## src/rtl/shot_pkg.sv

```systemverilog
// rtl/shot_pkg.sv - shared shot types, board bounds and counter helpers
package shot_pkg;

  typedef enum logic [2:0] {READY, REQUEST, FLIGHT, KILL, RELOAD} fire_state_t;

  typedef enum logic [1:0] {DIR_UP, DIR_DOWN, DIR_LEFT, DIR_RIGHT} shot_dir_t;

  localparam int unsigned BOARD_X_MIN = 32;
  localparam int unsigned BOARD_X_MAX = 600;
  localparam int unsigned BOARD_Y_MIN = 160;
  localparam int unsigned BOARD_Y_MAX = 456;

  localparam int unsigned CNT_W = 8;

  function automatic logic [CNT_W-1:0] sat_cnt(input int unsigned v);
    return (v > 32'd255) ? 8'd255 : v[CNT_W-1:0];
  endfunction

endpackage

```

## src/rtl/frame_down_counter.sv

```systemverilog
// rtl/frame_down_counter.sv - frame-count down counter with load and zero flag
module frame_down_counter
  import shot_pkg::*;
(
  input  logic             clk,
  input  logic             reset,
  input  logic             load,
  input  logic [CNT_W-1:0] load_value,
  input  logic             enable,
  input  logic             startOfFrame,
  output logic [CNT_W-1:0] count,
  output logic             zero
);

  logic [CNT_W-1:0] count_d, count_q;

  // Stops at zero so a late startOfFrame cannot wrap the count.
  always_comb begin
    count_d = count_q;
    if (load) begin
      count_d = load_value;
    end else if (enable && startOfFrame && (count_q != '0)) begin
      count_d = count_q - 1'b1;
    end
  end

  always_ff @(posedge clk or posedge reset) begin
    if (reset) begin
      count_q <= '0;
    end else begin
      count_q <= count_d;
    end
  end

  assign count = count_q;
  assign zero  = (count_q == '0);

endmodule

```

## src/rtl/shot_fire_ctrl.sv

```systemverilog
// rtl/shot_fire_ctrl.sv - one-shot fire request, shot hit detection and reload timing
module shot_fire_ctrl
  import shot_pkg::*;
#(
  parameter int unsigned RELOAD_FRAMES      = 45,
  parameter int unsigned ACK_TIMEOUT_FRAMES = 2,
  parameter int unsigned BOARD_MIN_X        = BOARD_X_MIN,
  parameter int unsigned BOARD_MAX_X        = BOARD_X_MAX,
  parameter int unsigned BOARD_MIN_Y        = BOARD_Y_MIN,
  parameter int unsigned BOARD_MAX_Y        = BOARD_Y_MAX
) (
  input  logic        clk,
  input  logic        reset,
  input  logic        startOfFrame,
  input  logic        game_enable,
  input  logic        fire_key,
  input  logic        shot_alive,
  input  logic [10:0] shot_topLeftX,
  input  logic [10:0] shot_topLeftY,
  input  logic        drawing_request_shot,
  input  logic        drawing_request_wall,
  input  logic        drawing_request_monster,
  output logic        fire_pressed,
  output logic        fireCollision,
  output logic        monster_hit,
  output logic        reload_active,
  output logic [7:0]  reload_left
);

  if (RELOAD_FRAMES > 255 || ACK_TIMEOUT_FRAMES > 255) begin : g_param_range
    $error("shot_fire_ctrl: frame counts must fit in 8 bits");
  end

  localparam logic [10:0] MIN_X = 11'(BOARD_MIN_X);
  localparam logic [10:0] MAX_X = 11'(BOARD_MAX_X);
  localparam logic [10:0] MIN_Y = 11'(BOARD_MIN_Y);
  localparam logic [10:0] MAX_Y = 11'(BOARD_MAX_Y);
  localparam logic [CNT_W-1:0] RELOAD_LOAD = sat_cnt(RELOAD_FRAMES);
  localparam logic [CNT_W-1:0] ACK_LOAD    = sat_cnt(ACK_TIMEOUT_FRAMES);

  fire_state_t state_d, state_q;
  logic fire_key_d, fire_key_q;
  logic fire_key_prev_d, fire_key_prev_q;
  logic wall_hit_d, wall_hit_q;
  logic mon_hit_d, mon_hit_q;
  logic monster_hit_d, monster_hit_q;

  logic             ack_load, rel_load;
  logic [CNT_W-1:0] ack_count, rel_count;
  logic             ack_zero, rel_zero;
  logic             fire_edge, wall_seen, mon_seen, out_of_bounds;

  assign fire_edge = fire_key_q & ~fire_key_prev_q;
  assign wall_seen = wall_hit_q | (drawing_request_shot & drawing_request_wall);
  assign mon_seen  = mon_hit_q | (drawing_request_shot & drawing_request_monster);
  // Unsigned on purpose: a shot wrapped past zero reads as a huge coordinate.
  assign out_of_bounds = (shot_topLeftX < MIN_X) || (shot_topLeftX > MAX_X) ||
                         (shot_topLeftY < MIN_Y) || (shot_topLeftY > MAX_Y);

  always_comb begin
    state_d         = state_q;
    fire_key_d      = fire_key;
    fire_key_prev_d = fire_key_q;
    wall_hit_d      = 1'b0;
    mon_hit_d       = 1'b0;
    monster_hit_d   = 1'b0;
    ack_load        = 1'b0;
    rel_load        = 1'b0;
    case (state_q)
      READY: begin
        if (fire_edge && game_enable && !shot_alive) begin
          state_d  = REQUEST;
          ack_load = 1'b1;
        end
      end
      REQUEST: begin
        if (shot_alive) begin
          state_d = FLIGHT;
        end else if (ack_zero || (startOfFrame && ack_count == 8'd1)) begin
          state_d = READY;
        end
      end
      FLIGHT: begin
        wall_hit_d = wall_seen;
        mon_hit_d  = mon_seen;
        if (startOfFrame) begin
          wall_hit_d = 1'b0;
          mon_hit_d  = 1'b0;
          if (wall_seen || mon_seen || out_of_bounds) begin
            state_d       = KILL;
            monster_hit_d = mon_seen;
          end else if (!shot_alive) begin
            state_d  = RELOAD;
            rel_load = 1'b1;
          end
        end else if (!shot_alive) begin
          state_d  = RELOAD;
          rel_load = 1'b1;
        end
      end
      KILL: begin
        if (!shot_alive) begin
          state_d  = RELOAD;
          rel_load = 1'b1;
        end
      end
      RELOAD: begin
        if (rel_zero || (startOfFrame && rel_count == 8'd1)) begin
          state_d = READY;
        end
      end
      default: state_d = READY;
    endcase
  end

  always_ff @(posedge clk or posedge reset) begin
    if (reset) begin
      state_q         <= READY;
      fire_key_q      <= 1'b0;
      fire_key_prev_q <= 1'b0;
      wall_hit_q      <= 1'b0;
      mon_hit_q       <= 1'b0;
      monster_hit_q   <= 1'b0;
    end else begin
      state_q         <= state_d;
      fire_key_q      <= fire_key_d;
      fire_key_prev_q <= fire_key_prev_d;
      wall_hit_q      <= wall_hit_d;
      mon_hit_q       <= mon_hit_d;
      monster_hit_q   <= monster_hit_d;
    end
  end

  frame_down_counter u_ack_cnt (
    .clk          (clk),
    .reset        (reset),
    .load         (ack_load),
    .load_value   (ACK_LOAD),
    .enable       (state_q == REQUEST),
    .startOfFrame (startOfFrame),
    .count        (ack_count),
    .zero         (ack_zero)
  );

  frame_down_counter u_reload_cnt (
    .clk          (clk),
    .reset        (reset),
    .load         (rel_load),
    .load_value   (RELOAD_LOAD),
    .enable       (state_q == RELOAD),
    .startOfFrame (startOfFrame),
    .count        (rel_count),
    .zero         (rel_zero)
  );

  assign fire_pressed  = (state_q == REQUEST);
  assign fireCollision = (state_q == KILL);
  assign monster_hit   = monster_hit_q;
  assign reload_active = (state_q == RELOAD);
  assign reload_left   = reload_active ? rel_count : 8'd0;

endmodule
```

## config.mk

```make
export PLATFORM = asap7
export DESIGN_NAME = shot_fire_ctrl
export DESIGN_NICKNAME = d
export VERILOG_FILES = /design/src/rtl/shot_pkg.sv /design/src/rtl/frame_down_counter.sv /design/src/rtl/shot_fire_ctrl.sv
export SDC_FILE = /design/constraint.sdc
export NUM_CORES = 1
export LEC_CHECK = 0
export ABC_AREA = 1
export BUFFER_PORTS_ARGS = -buffer_cell BUFx2_ASAP7_75t_R
export CORE_MARGIN = 2
export CORE_UTILIZATION = 50
export CORNER = WC
export DETAILED_ROUTE_END_ITERATION = 6
export PLACE_DENSITY = 0.78
export SETUP_SLACK_MARGIN = 15.0
export SYNTH_ARGS = -nofsm -noshare
export SYNTH_HDL_FRONTEND = slang
export SYNTH_SLANG_ARGS = --single-unit
export TNS_END_PERCENT = 5
```

## constraint.sdc

```tcl
# times in ps, capacitances in fF
create_clock -name clk -period 410 [get_ports clk]
set_input_delay 41 -clock clk [delete_from_list [all_inputs] [get_ports clk]]
set_output_delay 41 -clock clk [all_outputs]
set_load 1 [all_outputs]
```

## Word-level counts from Yosys, hierarchy flattened

Index checks and enable logic that the tools add are counted.
Widths: inputs -> output; s select.

- Bits in registers: 24
- Input port bits: 31
- Logic and storage cells: 79

- Add/sub/neg operators: 2
- $lt $le $gt $ge: 4
- Equality and inequality tests: 9
- Multiplexer cells: 26
- Bitwise gates (word level): 6
- Reductions and logical operators: 24

Operators with widths:

| operator | count |
|---|---|
| $mux 8 | 5 |
| $mux 3 | 7 |
| $eq 8x1->1 const B | 2 |
| $logic_not 8->1 | 2 |
| $reduce_bool 8->1 | 2 |
| $sub 8x1->8 const B | 2 |
| $pmux 3 s5 | 1 |
| $mux 1 | 12 |
| $gt 11x10->1 const B | 1 |
| $gt 11x9->1 const B | 1 |
| $lt 11x6->1 const B | 1 |
| $lt 11x8->1 const B | 1 |
| $logic_and 1x1->1 | 8 |
| $logic_or 1x1->1 | 7 |
| $eq 3x2->1 const B | 2 |
| $reduce_bool 2->1 | 2 |
| $and 1x1->1 | 3 |
| $eq 3x1->1 const B | 1 |
| $eq 3x3->1 const B | 1 |
| $logic_not 3->1 | 1 |
| $ne 3x3->1 const B | 1 |
| $reduce_and 3->1 | 1 |
| $ne 2x1->1 const B | 1 |
| $ne 2x2->1 const B | 1 |
| other kinds (4) | 5 |

## Depth between registers and ports, before layout

- Depth in word-level cells: 9
- Gate-level depth with buffers: 9
- Gate-level depth less buffers: 8

## By module

A second synthesis with hierarchy kept.

- Cells, all modules: 281
- Area, all modules: 32.557 µm²

By module, submodules not included:

| module | times used | cells each | area each (µm²) |
|---|---|---|---|
| frame_down_counter | 2 | 84 | 10.191 |
| shot_fire_ctrl | 1 | 113 | 12.174 |

## Worst setup path before layout

No wires, ideal clock.

- Path type: register -> register
- Start: register state_q[0]
- End: register u_reload_cnt.count_q[3], in the netlist u_reload_cnt.count[3]
- Setup time: 39.6 ps
- Arrival: 369.5 ps
- Slack: 0.9 ps
- Cell stages (with the launch flop): 6
- Path buffers: 0
- Clock period less this slack: 409.1 ps
- Cells stage by stage: DFFASRHQNx1 > NAND3x2 > AOI21x1 > NAND3x1 > XNOR2x2 > OAI21x1

- Word-level cells in the longest chain between the ends: 4

Ends and longest elaborated chain:

| item | line | text |
|---|---|---|
| from (decl) | shot_fire_ctrl.sv:41 | `fire_state_t state_d, state_q;` |
| from (signal assigned) | shot_fire_ctrl.sv:125 | `state_q <= state_d;` |
| branches (longest 4 deep; another with $mux 8) | n/a |  |
| to (signal assigned) | frame_down_counter.sv:31 | `count_q <= count_d;` |
| to (decl) | frame_down_counter.sv:15 | `logic [CNT_W-1:0] count_d, count_q;` |

Parallel ways; which one is timed is not known.
A chain may end at the register's enable or synchronous reset.

## Worst setup path in the final report

- Start: register state_q[1]
- End: register u_ack_cnt.count_q[6], in the netlist u_ack_cnt.count[6]

- Word-level cells in the longest chain between the ends: 4

Ends and longest elaborated chain:

| item | line | text |
|---|---|---|
| $eq 3x1->1 | shot_fire_ctrl.sv:139 | `.enable (state_q == REQUEST),` |
| $logic_and 1x1->1 (2 in a row) | frame_down_counter.sv:22 | `end else if (enable && startOfFrame && (count_q != '0)) begin` |
| $reduce_bool 2->1 (no source line) | n/a |  |
| to (signal assigned) | frame_down_counter.sv:31 |  |
| to (decl) | frame_down_counter.sv:15 |  |

Several ways; a longest one is shown, not always the timed one.

==> results.json <==
{
  "critical_path_peak_fanout": 10,
  "timing.clock.skew_ps": 9.281,
  "synth_largest_area_cell": "DFFASRHQNx1",
  "place_ws_ps": -0.4387,
  "fin_ws_ps": 18.93,
  "final_period_minus_worst_setup_slack_ps": 391.1,
  "critical_path.startpoint_type": "register",
  "cts_made_buffers": 3,
  "run_status": "finished, final reports clean",
  "dr_iter_0_viols": 73,
  "timing_max_transition_violations_final": 0,
  "global_route_wire_length_before_repair_um": 900,
  "cap_violations": 0,
  "vias": 2096,
  "wl_m2_um": 183,
  "yosysSeqAreaShare_pct": 33.55,
  "main_combinational_cell_family_by_area_after_synthesis": "simple AND/OR/NAND/NOR gates",
  "post-route-util_pct": 69.17,
  "mostFrequentLayoutCell": "BUFx2",
  "p_clk_share_pct": 9.3,
  "net-switching-power_uw": 135.9,
  "ys.warnings.count": 1,
  "worst_reg2reg_path_startpoint": "state_q[1]",
  "postRouteAntennaNets": 0,
  "ctsLongestPathBuffers": 2,
  "postSynthRegisterBits": 24,
  "post-synth-top-area-fraction_pct": 33.55,
  "layout_common_cells": "BUFx2 (66), INVx1 (39), NOR2x1 (28)",
  "avgRoutedWirePerCell_um": 1.496,
  "post-dp-hpwl_um": 460.1,
  "m4RoutedLength_um": 59,
  "syn_area_um2": 27.12,
  "gr-total-overflow": 0,
  "ports": 43,
  "n_fill_cell": 312,
  "fp.dieH_um": 11.36,
  "clock_tree_from_tritoncts": "done",
  "synthCells": 216,
  "synth-xor-area-share_pct": 3.065,
  "portBuffers": 42,
  "global_route.usage.total_pct": 5.342,
  "floorplan_row_count": 26,
  "power.density_cell_area_mw_per_mm2": 8809,
  "startpoint": "state_q[1]",
  "final_routed_drc_violation_total": 0,
  "cellLeakagePower_uw": 0.3761,
  "dpl.cell_count": 346,
  "chipWidth_um": 11.36,
  "p_seq_share_pct": 29.3,
  "hold_violations": 0,
  "clock_tree.root_cell": "BUFx2",
  "synth_simple_gate_area_share_pct": 34.73,
  "finalNonFillerCells": 365,
  "combPwrFrac_pct": 61.4,
  "die-area_um2": 129.1,
  "tightest_slew_ps": 114.8,
  "finalWeightedCongestion": 0.5423,
  "worst_hold_path_startpoint": "fire_key",
  "vias_in_the_first_global_route": 2017,
  "htree_levels": 1,
  "floorplan.core_area_um2": 51.18,
  "synthAdderAreaFrac_pct": 0,
  "antennaDiodeCount": 0,
  "finalSetupViolCount": 0,
  "hold_ws_ps": 8.245,
  "nets": 345,
  "min-delay-path-class": "in -> reg",
  "area_growth_syn_to_layout_pct": 30.54,
  "post_synthesis_compound_gate_area_fraction_pct": 20.16,
  "worst_setup_path_end_kind": "register",
  "cts.reportedPaths.clkPinSlew_ps": 61,
  "vdd.ir_drop.worst_mv": 2.791,
  "route.m3.wl_um": 264,
  "rsz_0062_raised_after_global_routing": "true",
  "grt_start_max_net_pins": 18,
  "max_frequency_ghz": 2.557,
  "worst-endpoint-required_ps": 460,
  "start_util_pct": 52.99,
  "worst_skew_pair.late_latency_ps": 75,
  "synth.top_cells.by_area": "DFFASRHQNx1 (34%), NOR2x1 (9.0%), OAI21x1 (8.6%)",
  "synthFlopType": "DFFASRHQNx1",
  "worst_slew_margin_rel_pct": 64.14,
  "post-route-period-util_pct": 95.38,
  "post_synth_num_cell_types": 33,
  "power_switching_share_pct": 43.59,
  "finalWirelength_um": 546,
  "post_route_cells_drive_above_1_share_pct": 32.27,
  "crit_arrival_ps": 441,
  "synth-async-reset-ratio_pct": 100.0,
  "internal_power_uw": 175.5,
  "routed_via_density": 5.742,
  "critPathKind": "reg -> reg",
  "syn-mean-instance-area_um2": 0.1256,
  "drt_pre_antenna_iters": 4,
  "numClockSinks": 24
}
[synth_stat cells (2+ instances only)]
| cell type | n |
|---|---|
| AND3x1 | 7 |
| OR3x1 | 4 |
| DFFASRHQNx1 | 24 |
| NAND2x1 | 25 |
| AOI21x1 | 15 |
| OR2x2 | 3 |
| INVx1 | 40 |
| NOR3x1 | 4 |
| AND2x2 | 5 |
| AND4x1 | 5 |
| XNOR2x2 | 2 |
| AND5x1 | 2 |
| AO21x1 | 6 |
| NAND3x1 | 5 |
| BUFx2 | 2 |
| OAI21x1 | 20 |
| XOR2x1 | 2 |
| OA21x2 | 3 |
| NOR2x1 | 28 |
[per-stage QoR]
stage,power [uW],cell area (um2),TNS (ps)
final,311.9,35.40,0
after global routing,326.4,35.40,0
after CTS,304.9,34.66,0
after detailed placement,269.5,33.59,-0.4387
after global placement,266.7,33.59,0
after floorplan,234.2,28.12,0
[kinds of logic after synthesis]
kind of cell	after synthesis
AND/OR/NAND/NOR	93
flip-flops	24
AO/OA/AOI/OAI	47
XOR/XNOR	5
other	1
buffers and inverters	46
[state kept, by name (all words and copies together), names as in the netlist]
| register | count |
|---|---|
| u_reload_cnt.count | 8 |
| monster_hit | 1 |
| fire_key_prev_d | 1 |
| wall_hit_q | 1 |
| state_q | 3 |
| mon_hit_q | 1 |
| u_ack_cnt.count | 8 |
| fire_key_prev_q | 1 |
[path summary, 6_finish.rpt]
path	endpoint	slack [ps]	cells after the start
min	fire_key_prev_d	8	3
min in group asynchronous	u_ack_cnt.count[5]	25	4
max in group asynchronous	monster_hit	251	5
min reg2reg	fire_key_prev_q	71	1
max	u_ack_cnt.count[6]	19	7
max reg2reg	u_ack_cnt.count[6]	19	7
[final cells by class]
type | count | area, um2 | share of cell area (%)
multi-input cells | 145 | 15.72 | 44.40
flip-flops and latches | 24 | 9.098 | 25.70
repair buffers | 73 | 5.642 | 15.94
inverters | 43 | 1.983 | 5.601
well taps | 52 | 1.516 | 4.283
tie cells | 24 | 1.050 | 2.965
clock buffers | 4 | 0.3937 | 1.112
[worst max-delay path: stages, from the launching register on]
cell and delay (ps):
DFFASRHQNx1 107, BUFx2 43, AND3x4 43, AND2x2 34, NAND2x1 38, NAND2x2 41
OR2x2 48, OAI21x1 13
[power by group through the flow]
stage               Combinational [uW]  Sequential (uW)  Clock, uW
finish                             191             91.4       29.1
CTS                                183             92.3       29.3
global route                       202             93.1       31.7
global placement                   171             95.8          0
detailed placement                 173             96.2          0
floorplan                          134             99.8          0
[timing repair]
action,in CTS,in global routing
pin swaps,7,3
gates resized for setup,3,3
hold buffers,3,1
endpoints found under the setup margin,16,21
setup buffers,4,7
hold endpoints to repair,8,3
[layer usage]
metal / share of wire, % / global-route usage (%) / vias to the layer above
M1: - / - / 854
M2: 34 / 11.12 / 1082
M3: 48 / 10.99 / 126
M4: 11 / 1.649 / 34
M5: 7.1 / 2.151 / 0
M6: 0 / 0 / 0
M7: 0 / 0 / -
No activity file was read; power rests on OpenSTA's default activity.
